`src/rtl/y_mux_pkg.sv`:
```
// y_mux_pkg: shared constants and helpers for the y_rr_mux arbiter family.
//   Y_MODE_RR   - round-robin arbitration
//   Y_MODE_PRIO - fixed priority, lowest channel index wins
//   Y_MODE_SEL  - explicit channel select
//   y_clog2     - ceiling log2, used to size channel index fields
package y_mux_pkg;

  localparam int Y_MODE_RR   = 0;
  localparam int Y_MODE_PRIO = 1;
  localparam int Y_MODE_SEL  = 2;

  function automatic int y_clog2(input int n);
    int r;
    r = 0;
    while ((1 << r) < n) r++;
    return r;
  endfunction

endpackage

```
`src/rtl/y_rr_pick.sv`:
```
// y_rr_pick: combinational rotate-priority picker.
//   req [CHANNELS-1:0] - request vector
//   ptr [IW-1:0]       - highest-priority channel; must be < CHANNELS
//   gnt [CHANNELS-1:0] - one-hot grant (zero when no request)
//   idx [IW-1:0]       - index of the granted channel
//   any                - at least one request was granted
// Scans ptr, ptr+1, ... wrapping modulo CHANNELS. With ptr tied to 0 it
// degenerates into a lowest-index-wins priority encoder.
module y_rr_pick
  import y_mux_pkg::*;
#(
  parameter  int CHANNELS = 4,
  localparam int IW       = y_clog2(CHANNELS)
) (
  input  logic [CHANNELS-1:0] req,
  input  logic [IW-1:0]       ptr,
  output logic [CHANNELS-1:0] gnt,
  output logic [IW-1:0]       idx,
  output logic                any
);

  int k;

  always_comb begin
    gnt = '0;
    idx = '0;
    any = 1'b0;
    k   = 0;
    for (int i = 0; i < CHANNELS; i++) begin
      k = int'(ptr) + i;
      if (k >= CHANNELS) k = k - CHANNELS;
      if (!any && req[k]) begin
        any    = 1'b1;
        gnt[k] = 1'b1;
        idx    = IW'(k);
      end
    end
  end

endmodule

```
`src/rtl/y_rr_mux.sv`:
```
// y_rr_mux: registered N-channel valid/ready arbiter/mux.
//   clk, rst   - clock, asynchronous active-high reset
//   in_data    - CHANNELS flattened SIZE-bit words, channel k at [k*SIZE +: SIZE]
//   in_valid   - per-channel valid
//   in_ready   - per-channel accept, one-hot or zero
//   sel        - served channel in explicit-select mode, ignored otherwise
//   out_data   - registered selected word
//   out_chan   - channel that supplied out_data
//   out_valid  - out_data holds an unconsumed word
//   out_ready  - downstream accept
// Single-entry output register without skid buffer: a new word is accepted
// only when the register is empty or being drained in the same cycle.
module y_rr_mux
  import y_mux_pkg::*;
#(
  parameter int SIZE     = 32,
  parameter int CHANNELS = 4,
  parameter int SELW     = 2,
  parameter int MODE     = Y_MODE_RR
) (
  input  logic                     clk,
  input  logic                     rst,
  input  logic [CHANNELS*SIZE-1:0] in_data,
  input  logic [CHANNELS-1:0]      in_valid,
  output logic [CHANNELS-1:0]      in_ready,
  input  logic [SELW-1:0]          sel,
  output logic [SIZE-1:0]          out_data,
  output logic [SELW-1:0]          out_chan,
  output logic                     out_valid,
  input  logic                     out_ready
);

  localparam int PW = y_clog2(CHANNELS);

  logic [SIZE-1:0]     data_p1;
  logic [SELW-1:0]     chan_p1;
  logic                vld_p1;
  logic [PW-1:0]       ptr_p1;

  logic                load;
  logic [PW-1:0]       pick_ptr;
  logic [CHANNELS-1:0] pk_gnt;
  logic [PW-1:0]       pk_idx;
  logic                pk_any;
  logic [CHANNELS-1:0] sel_gnt;
  logic [PW-1:0]       sel_idx;
  logic [CHANNELS-1:0] gnt;
  logic [PW-1:0]       gidx;
  logic                any;
  logic [SIZE-1:0]     word;

  assign load     = !vld_p1 || out_ready;
  assign pick_ptr = (MODE == Y_MODE_RR) ? ptr_p1 : '0;

  y_rr_pick #(.CHANNELS(CHANNELS)) u_pick (
    .req (in_valid),
    .ptr (pick_ptr),
    .gnt (pk_gnt),
    .idx (pk_idx),
    .any (pk_any)
  );

  // Compare the full sel code against each real channel so codes
  // >= CHANNELS can never match and never index past in_valid.
  always_comb begin
    sel_gnt = '0;
    sel_idx = '0;
    for (int k = 0; k < CHANNELS; k++) begin
      if (sel == SELW'(k) && in_valid[k]) begin
        sel_gnt[k] = 1'b1;
        sel_idx    = PW'(k);
      end
    end
  end

  always_comb begin
    gnt  = '0;
    gidx = '0;
    any  = 1'b0;
    word = '0;
    if (MODE == Y_MODE_SEL) begin
      any  = load && (|sel_gnt);
      gidx = sel_idx;
      if (any) gnt = sel_gnt;
    end else begin
      any  = load && pk_any;
      gidx = pk_idx;
      if (any) gnt = pk_gnt;
    end
    for (int k = 0; k < CHANNELS; k++) begin
      if (gnt[k]) word = in_data[k*SIZE +: SIZE];
    end
  end

  // Producers must not see an accept while the block is held in reset.
  assign in_ready = rst ? '0 : gnt;

  // ---- stage p1: output register and round-robin pointer ----
  always_ff @(posedge clk or posedge rst) begin
    if (rst) begin
      vld_p1  <= 1'b0;
      data_p1 <= '0;
      chan_p1 <= '0;
      ptr_p1  <= '0;
    end else begin
      if (load) begin
        vld_p1 <= any;
        if (any) begin
          data_p1 <= word;
          chan_p1 <= SELW'(gidx);
        end
      end
      if (MODE == Y_MODE_RR && any) begin
        ptr_p1 <= (int'(gidx) == CHANNELS - 1) ? '0 : gidx + PW'(1);
      end
    end
  end

  assign out_data  = data_p1;
  assign out_chan  = chan_p1;
  assign out_valid = vld_p1;

endmodule
```
`config.mk`:
```
export PLATFORM = ihp-sg13g2
export DESIGN_NAME = y_rr_mux
export DESIGN_NICKNAME = d
export VERILOG_FILES = /design/src/rtl/y_mux_pkg.sv /design/src/rtl/y_rr_pick.sv /design/src/rtl/y_rr_mux.sv
export SDC_FILE = /design/constraint.sdc
export NUM_CORES = 1
export LEC_CHECK = 0
export ABC_AREA = 1
export BUFFER_PORTS_ARGS = -buffer_cell sg13g2_buf_2
export CORE_MARGIN = 20
export CORE_UTILIZATION = 51
export CTS_BUF_LIST = sg13g2_buf_2 sg13g2_buf_4 sg13g2_buf_8
export DETAILED_ROUTE_END_ITERATION = 8
export GPL_ROUTABILITY_DRIVEN = 0
export PLACE_DENSITY = 0.81
export SLEW_MARGIN = 20
export SYNTH_ARGS = -nofsm -noshare
export SYNTH_HDL_FRONTEND = slang
export SYNTH_HIERARCHICAL = 1
export SYNTH_SLANG_ARGS = --single-unit
```
`constraint.sdc`:
```
create_clock -name clk -period 1.97 [get_ports clk]
set_clock_uncertainty 0.1 [all_clocks]
set_input_delay 0.0985 -clock clk [delete_from_list [all_inputs] [get_ports clk]]
set_output_delay 0.0985 -clock clk [all_outputs]
set_load 0.05 [all_outputs]
```
==> results of run 1 <==
placed cells by master (no fill, tap or decap), types with 2 or more instances in the layout:
master	instances
nor3_2	4
dfrbpq_2	2
buf_4	16
inv_1	46
nor2_1	11
nor2_2	6
buf_2	183
nand2_1	115
a21oi_1	34
dfrbpq_1	35
nand4_1	32
inv_2	2
nand3_1	112
buf_1	75
nor2b_2	2
dlygate4sd3_1	32
and3_1	2
inv_4	3
nand2_2	28
nor2b_1	32
nor3_1	2
buf_8	6
what timing repair did:
item | 4_1_cts | 5_1_grt
pin swaps | 1 | 8
gates cloned | 0 | 0
endpoints found under the hold margin | 32 | 0
endpoints found under the setup margin | 18 | 36
gates resized for setup | 7 | 27
setup buffers | 6 | 22
hold buffers | 32 | 0
flip-flops by register name (all words and copies together) (netlist names):
| register | count |
|---|---|
| out_chan | 2 |
| out_data | 32 |
| out_valid | 1 |
| pick_ptr | 2 |
power breakdown:
part,switching [uW],total [uW],internal (uW)
sequential,137,1740,1600
clock,185,357,172
combinational,2570,4110,1540
total,2890,6200,3310
cell families (layout without fill, tap and decap cells):
logic type	count (synthesis)	in the layout	synth area share
muxes	1	1	0.00301
DFF	37	37	0.301
AOI/OAI and AO/OA	37	37	0.0572
and+or+nand+nor	348	348	0.504
xor gates and xnor gates	1	1	0.00241
buffers and inverters	89	364	0.133
path summary, 6_finish.rpt:
kind | startpoint | end | depth (start not counted)
max reg2reg | pick_ptr[0] | out_data[6] | 17
max | pick_ptr[0] | in_ready[3] | 15
max in group asynchronous | rst | out_data[22] | 4
min in group asynchronous | rst | out_data[30] | 2
min | in_data[85] | out_data[21] | 5
min reg2reg | out_chan[0] | out_chan[0] | 2
cell usage after synthesis:
master | n | share of area
nor2_2 | 4 | 0.0072
a21oi_2 | 1 | 0.0024
a21oi_1 | 34 | 0.051
buf_1 | 21 | 0.025
inv_2 | 3 | 0.0036
nand4_1 | 32 | 0.058
a21o_1 | 1 | 0.0021
nor2_1 | 13 | 0.016
dfrbpq_1 | 37 | 0.30
nor2b_1 | 32 | 0.048
nand2b_1 | 1 | 0.0015
inv_4 | 2 | 0.0036
buf_16 | 1 | 0.0075
o21ai_1 | 1 | 0.0015
buf_8 | 9 | 0.035
nor3_1 | 6 | 0.0090
xnor2_1 | 1 | 0.0024
buf_2 | 6 | 0.0090
nand2_1 | 120 | 0.14
nor2b_2 | 2 | 0.0042
nand3_1 | 112 | 0.17
nand2_2 | 23 | 0.042
and3_1 | 2 | 0.0042
mux2_1 | 1 | 0.0030
inv_8 | 1 | 0.0030
inv_1 | 43 | 0.039
buf_4 | 3 | 0.0072
and2_1 | 1 | 0.0015
area by class of cell:
class,count,area (um^2),share of cell area
clock buffers,9,131,0.0150
inverters,49,299,0.0344
flip-flops and latches,37,1820,0.209
repair buffers,303,2970,0.341
clock inverters,3,16.3,0.00188
multi-input cells,387,3470,0.399
worst reg2reg max path: stages (launching register included):
cell	delay, ps
dfrbpq_2	230
inv_4	60
buf_2	90
nand2_1	40
nand2_2	60
nor2_2	80
nand3_1	110
buf_4	110
nor3_2	80
nor2_1	50
nand2_1	40
nor2b_2	130
buf_1	100
buf_2	120
buf_1	160
a21oi_1	70
nand2_1	60
nand3_1	60
layer usage:
metal,up-vias,global-route usage,wire length [um]
Metal2,2031,0.283,9470
Metal4,0,0.00297,1220
Metal5,-,0,0
Metal3,222,0.171,8300
Metal1,2273,-,-
metrics by stage:
step,hold slack [ps],util
6_report,46.4,0.758
2_1_floorplan,129,-
3_5_place_dp,192,0.668
3_3_place_gp,180,0.668
4_1_cts,39.6,0.733
5_1_grt,46.2,0.758
==> impl_metrics.tcl, run 1 <==
set metrics [dict create \
    status "complete, no violations" \
    wl_mm 19.0 \
    postPlaceCellArea_um2 7670 \
    drv_slew 0 \
    die_y_um 149 \
    maxCapViolCount 0 \
    timing.final.hold_violations 0 \
    power_uw 6200 \
    timing.final.crit_period_ps 1940 \
    min_path_type "input port to flip-flop" \
    end_kind "primary output" \
    clk_pin_slew_worst_paths_ps 40 \
    cts_tree "built" \
    initial_core_util 0.525 \
    netlist_area_um2 6030 \
    area_growth_pct 44.3 \
    fmax_ghz 0.516 \
    n_antenna_cell 0 \
    first_pass_iters 4 \
    leakage_uw 0.243 \
    path_cells "inv_4 > buf_2 > nand2_1 > nand2_2 > nor2_2 > nand3_1 > buf_4 > nor3_2 > nor2_1 > nand2_1 > nor2b_2 > buf_2 > buf_4 > and2_1 > buf_8" \
    route.detailed.drc 0 \
    antenna_found_initial 0 \
    die_area_um2 22100 \
    ios 176 \
    ys_types 28 \
    cpPeakStageDelay_ps 230 \
    yosys_warnings 4 \
    track_usage 0.111 \
    synth-seq-area-share 0.301 \
    via_per_inst 5.74 \
    setup_viol 0 \
    crit_slowest_cell "dfrbpq_2" \
    ys_seq_elements 37 \
    layout.nets 924 \
    fin_crit_sh 0.984 \
    ctsLongestPathBuffers 2 \
    path_class "flip-flop to primary output" \
    path_max_fanout 8 \
    finalInstanceArea_um2 8700 \
    core_um2 11500 \
    root_buffer "buf_4" \
    cp.required_ps 1770 \
    worstMarginPinSlew_ps 247 \
    drv_fanout 0 \
    cp.arrival_ps 1740 \
    drtIter0Drc 273 \
    rows 28 \
    startpoint_type "flip-flop" \
    syn-instance-count 513 \
    drt-wirelength-per-cell_um 24.1 \
    die_x_um 149 \
    r2r_slack_ps 90 \
    taps 0 \
    port_buffers 173 \
    route.vias.total 4526 \
    cp_top_family "simple AND/OR/NAND/NOR gates" \
    finalNonFillerCells 788 \
    timing.critical_path.buf_inv 6 \
    pwr_density_cell_nw_per_um2 713 \
    fillers 539 \
    synth_nets 650 \
    cts_made_buffers 9 \
    dp_cells 716 \
    grt_pass1_wl_mm 27.8 \
    setup_ws_ps 31.0 \
    ant_nets 0 \
    finalSetupTns_ps 0 \
    clk_latency_ps 230 \
    dp_slack_ps -30.1 \
    vdd_drop_max_uv 10300 \
    grt_overflow 0 \
    dp_hpwl_mm 14.7 \
    grt_max_degree 9 \
    drive_gt1_frac 0.322 \
    grt_pass1_vias 4274 \
    max_slew_margin 0.902 \
    clock_sinks 37 \
    htreeDepth 3 \
    avgSynthCellArea_um2 11.8 \
]
(Power assumes the default switching activity.)
==> run 2, diff against run 1 <==
BUFFER_PORTS_ARGS = not set   (was -buffer_cell sg13g2_buf_2)
CORE_UTILIZATION = 54   (was 51)
DONT_BUFFER_PORTS = 1   (was not set)
PLACE_DENSITY = 0.67   (was 0.81)
SYNTH_HIERARCHICAL = not set   (was 1)
==> run 2 against run 1 <==
Against the previous run: critical path depth down 2; setup slack better by 35 ps; design area down 14%; combinational power down 32%; wire length down 0.84%; die area down 11%; synthesized cell count down 12%; highest routed layer is now Metal5; cell count down 23%; critical path type unchanged.
==> impl_metrics.tcl, run 2 <==
set metrics [dict create \
    drt-wirelength-per-cell_um 30.9 \
    netSwitchingFraction 0.479 \
    clk_latency_ps 230 \
    die_area_um2 19600 \
    grt_max_degree 9 \
    area_growth_pct 38.1 \
    timing.final.crit_period_ps 1900 \
    cp.arrival_ps 1710 \
    grt_pass1_vias 3643 \
    clk_pin_slew_worst_paths_ps 40 \
    synth_compound_area_frac 0.0557 \
    layout_commonest_cell "nand2_1" \
    synth_mux_area_frac 0 \
    cp_top_family "simple AND/OR/NAND/NOR gates" \
    pwr-share-seq 0.430 \
    netlist_area_um2 5410 \
    mostFrequentLayoutCells "nand2_1 (132), dlygate4sd3_1 (102), nand3_1 (91)" \
    finalInstanceArea_um2 7470 \
    synth_common_cells "nand2_1 (133), nand3_1 (91), nor2_1 (89), dfrbpq_1 (37), a21oi_1 (22)" \
    drtIter0Drc 279 \
    drive_gt1_frac 0.0952 \
    htreeDepth 3 \
    max_slew_margin 0.890 \
    cts_tree "built" \
    startpoint_type "flip-flop" \
    syn-instance-count 452 \
    synth-simple-area-share 0.497 \
    layout.nets 745 \
    avgSynthCellArea_um2 12.0 \
    track_usage 0.128 \
    core_um2 9430 \
    antenna_found_initial 0 \
    largest_register_ffs 32 \
    ys_types 25 \
    ios 176 \
    path_max_fanout 7 \
    via_per_inst 6.26 \
    p_int_uw 2880 \
    ctsLongestPathBuffers 2 \
    wl_mm 18.8 \
    path_cells "buf_2 > nand2_1 > nand2_1 > nor2_1 > nor2_2 > nand3_1 > nand2_1 > nand2_1 > nand3_1 > buf_4 > nand2_1 > nor2_1 > buf_8" \
    synth_top_area_share 0.335 \
    clock_sinks 37 \
    vdd_drop_max_uv 10800 \
    pwr_density_cell_nw_per_um2 741 \
    cp_common_cell "nand2_1" \
    drv_slew 0 \
    fin_crit_sh 0.967 \
    ant_nets 0 \
    clock_power_share 0.066 \
    synth_comb_area_leader "simple AND/OR/NAND/NOR gates" \
    timing.final.hold_violations 0 \
    drt-metal2-wl_mm 9.75 \
    end_kind "primary output" \
    timing.critical_path.buf_inv 3 \
    postPlaceCellArea_um2 5500 \
    route.detailed.drc 0 \
    n_antenna_cell 0 \
    cpPeakStageDelay_ps 240 \
    drv_fanout 0 \
    grt_overflow 0 \
    die_y_um 140 \
    yosys_warnings 1 \
    root_buffer "buf_4" \
    path_class "flip-flop to primary output" \
    yosysMostFrequentCell "nand2_1" \
    grt_pass1_wl_mm 27.2 \
    synth-seq-area-share 0.335 \
    crit_slowest_cell "dfrbpq_2" \
    status "complete, no violations" \
    metal4_length_mm 1.32 \
    synthFlopType "dfrbpq_1" \
    dp_hpwl_mm 12.3 \
    maxCapViolCount 0 \
    min_path_type "input port to flip-flop" \
    worstMarginPinSlew_ps 277 \
    setup_viol 0 \
    top_layer_used "Metal5" \
    first_pass_iters 4 \
    rsz0062_at_grt "yes" \
    r2r_slack_ps 130 \
    synthTopCellsByArea "dfrbpq_1 (34%), nand2_1 (18%), nand3_1 (15%)" \
    combPwrFrac 0.504 \
    metal3_length_mm 7.73 \
    port_buffers 0 \
    synth-xor-area-share 0.00268 \
    p_switching_uw 2650 \
    cp.required_ps 1770 \
    synth_nets 589 \
    fin_util 0.792 \
    taps 0 \
    fmax_ghz 0.525 \
    ys_seq_elements 37 \
    rows 25 \
    route.vias.total 3814 \
    die_x_um 140 \
    initial_core_util 0.573 \
    leakage_uw 0.191 \
    synth_area_leader_cell "dfrbpq_1" \
    cts_made_buffers 9 \
]
## run 2: path summary, 6_finish.rpt
kind / start / end / cells after the start
worst max-delay path: pick_ptr[0] / in_ready[2] / 13
worst min-delay path: in_data[19] / out_data[19] / 4
worst max register to register: pick_ptr[0] / out_data[16] / 15
worst min register to register: pick_ptr[1] / pick_ptr[1] / 2
max in group asynchronous: rst / out_data[15] / 3
min in group asynchronous: rst / out_data[9] / 1
## run 2: area by class of cell
| cell class | count | area (um^2) |
|---|---|---|
| Inverter | 18 | 118 |
| Fill cell | 403 | 1970 |
| Multi-Input combinational cell | 367 | 3020 |
| Clock buffer | 9 | 131 |
| Sequential cell | 37 | 1820 |
| Clock inverter | 3 | 16.3 |
| Timing Repair Buffer | 175 | 2370 |
## run 2: worst register-to-register path, delay by kind of cell (launching register included)
family,cells,stage delay [ps]
AND/OR/NAND/NOR,12,980
flip-flops,1,240
buffers and inverters,3,420
## run 2: routing by layer
| layer | GRT usage | vias up |
|---|---|---|
| Metal5 | 0 | - |
| Metal4 | 0.00788 | 4 |
| Metal3 | 0.181 | 230 |
| Metal2 | 0.346 | 1789 |
| Metal1 | - | 1791 |
## run 2: kinds of logic after synthesis
logic type | count (synthesis)
buffers and inverters | 48
AND/OR/NAND/NOR | 335
XOR/XNOR | 1
flip-flops | 37
AO/OA/AOI/OAI | 31
## run 2: per-stage QoR
stage	hold WS (ps)	total power [uW]	setup TNS [ps]	instances	worst slack, ps
2_1_floorplan	133	4280	0	452	281
3_3_place_gp	136	4670	0	481	140
3_5_place_dp	137	4740	0	481	69.4
4_1_cts	-8.40	5280	0	597	14.6
5_1_grt	5.10	5870	-61.2	609	-60.5
6_report	4.25	5530	0	609	65.8
## run 2: power groups by stage
stage                     clock [uW]  sequential, uW  combinational (uW)
final                            365            2380                2790
after global routing             393            2410                3060
after CTS                        366            2390                2530
after detailed placement           0            2390                2340
after global placement             0            2390                2290
after floorplan                    0            2270                2010
## run 2: repair_timing
action	CTS	global route
setup buffers	3	11
resized for setup	3	9
setup endpoints to repair	2	28
hold endpoints to repair	33	1
pin swaps	1	4
hold buffers	101	1
==> run 3, diff against run 2 <==
SETUP_SLACK_MARGIN = 0.3   (was not set)
==> run 3 against run 2 <==
Against the previous run: flip-flop and latch count is the same; critical path depth grew 3; clock-buffer cell count is the same; non-clock buffer count grew 61; sequential share of layout area shrank 3.1 points; core utilization grew 12 points; largest power group unchanged.
==> impl_metrics.tcl, run 3 (synthesized netlist as in run 2, its figures left out) <==
set metrics [dict create \
    status "complete, no violations" \
    antenna_found_initial 0 \
    grt_max_degree 9 \
    htreeDepth 3 \
    drtIter0Drc 573 \
    cts_tree "built" \
    drv_fanout 0 \
    cp.required_ps 1970 \
    leakage_uw 0.158 \
    max_slew_margin 0.890 \
    mostFrequentLayoutCells "nand2_1 (109), dlygate4sd3_1 (106), nand3_1 (91)" \
    layout_commonest_cell "nand2_1" \
    ctsLongestPathBuffers 2 \
    maxCapViolCount 0 \
    timing.final.hold_violations 0 \
    drive_gt1_frac 0.219 \
    clk_pin_slew_worst_paths_ps 40 \
    vdd_drop_max_uv 13800 \
    path_class "flip-flop to flip-flop" \
    route.detailed.drc 0 \
    timing.final.crit_period_ps 1960 \
    track_usage 0.128 \
    setup_viol 0 \
    grt_pass1_wl_mm 27.3 \
    taps 0 \
    grt_pass1_vias 3777 \
    wl_mm 21.9 \
    whs_ps 5.40 \
    dp_hpwl_mm 12.2 \
    first_pass_iters 4 \
    end_kind "flip-flop" \
    min_path_type "input port to flip-flop" \
    cts_made_buffers 9 \
    fmax_ghz 0.511 \
    seqCellArea_um2 1820 \
    clock_sinks 37 \
    grt_overflow 0 \
    cp.arrival_ps 1960 \
    hold_start "in_data[59]" \
    startpoint_type "flip-flop" \
    n_antenna_cell 0 \
    area_growth_pct 58.5 \
    finalInstanceArea_um2 8570 \
    rsz0062_at_grt "yes" \
    die_area_um2 19600 \
    pwr_density_cell_nw_per_um2 803 \
    finalNonFillerCells 670 \
    layout.nets 806 \
    fin_crit_sh 0.994 \
    die_y_um 140 \
    drv_slew 0 \
    drt-wirelength-per-cell_um 32.7 \
    core_um2 9430 \
    port_buffers 0 \
    finalSetupTns_ps 0 \
    dp_cells 482 \
    ios 176 \
    path_max_fanout 6 \
    rows 25 \
    timing.rr.start "pick_ptr[0]" \
    fillers 281 \
    die_x_um 140 \
    worstMarginPinSlew_ps 275 \
    largest_register_ffs 32 \
    root_buffer "buf_4" \
    clk_latency_ps 230 \
    multi_input_area_um2 3200 \
    route.vias.total 4347 \
    setup_ws_ps 12.3 \
    postPlaceCellArea_um2 5450 \
    via_per_inst 6.49 \
    initial_core_util 0.573 \
    ant_nets 0 \
    critPathLaunch "pick_ptr[0]" \
    dp_slack_ps 19.8 \
]
[run 3: cell count changes in the layout (fill, tap and decap cells not counted), sizes merged]
cell / before / now
dlygate4sd3: 102 / 106
buf: 82 / 139
[run 3: final timing paths]
kind / endpoint / slack (ps) / cells after the start
worst min-delay path: out_data[27] / 5 / 4
worst max register to register: out_chan[1] / 10 / 16
worst min register to register: out_data[6] / 370 / 2
max in group asynchronous: out_data[20] / 1210 / 3
min in group asynchronous: out_data[27] / 80 / 1
worst max-delay path: out_chan[1] / 10 / 16
[run 3: power breakdown]
group,switching (uW),internal [uW]
sequential,794,1590
clock,198,172
combinational,2140,1990
total,3130,3750
[run 3: timing repair]
action	4_1_cts	5_1_grt
resized for setup	42	105
hold buffers	106	0
setup buffers	31	39
hold endpoints to repair	33	0
pin swaps	8	46
cloned	0	0
setup endpoints to repair	37	39
[run 3: worst max-delay path: stages, from the launching register on]
cell      delay [ps]
dfrbpq_2         250
xnor2_1          190
nor2_2           110
nor2_2           140
nand3_1          140
buf_1             90
buf_1             70
buf_1             80
buf_1             80
buf_1             80
buf_1             70
buf_1             60
buf_1             70
buf_1             70
buf_1             60
buf_1             80
a22oi_1           80
[run 3: per-layer routing]
layer | share of wire | routed length [um] | vias to the layer above | GRT usage
Metal4 | 0.11 | 2440 | 6 | 0.0110
Metal1 | - | - | 1916 | -
Metal2 | 0.51 | 11200 | 2024 | 0.347
Metal5 | 0.00078 | 17 | - | 0
Metal3 | 0.37 | 8200 | 401 | 0.178
[run 3: metrics by stage]
| step | power (uW) | utilization |
|---|---|---|
| floorplan | 4290 | - |
| global placement | 4570 | 0.578 |
| detailed placement | 4620 | 0.578 |
| CTS | 5450 | 0.818 |
| global route | 7170 | 0.908 |
| finish | 6880 | 0.908 |
[run 3: area by class of cell]
type,instances,share of cell area
sequential,37,0.212
clock buffer,9,0.0152
inverter,18,0.0148
multi-input combinational,367,0.373
clock inverter,3,0.00191
timing repair buffer,236,0.383
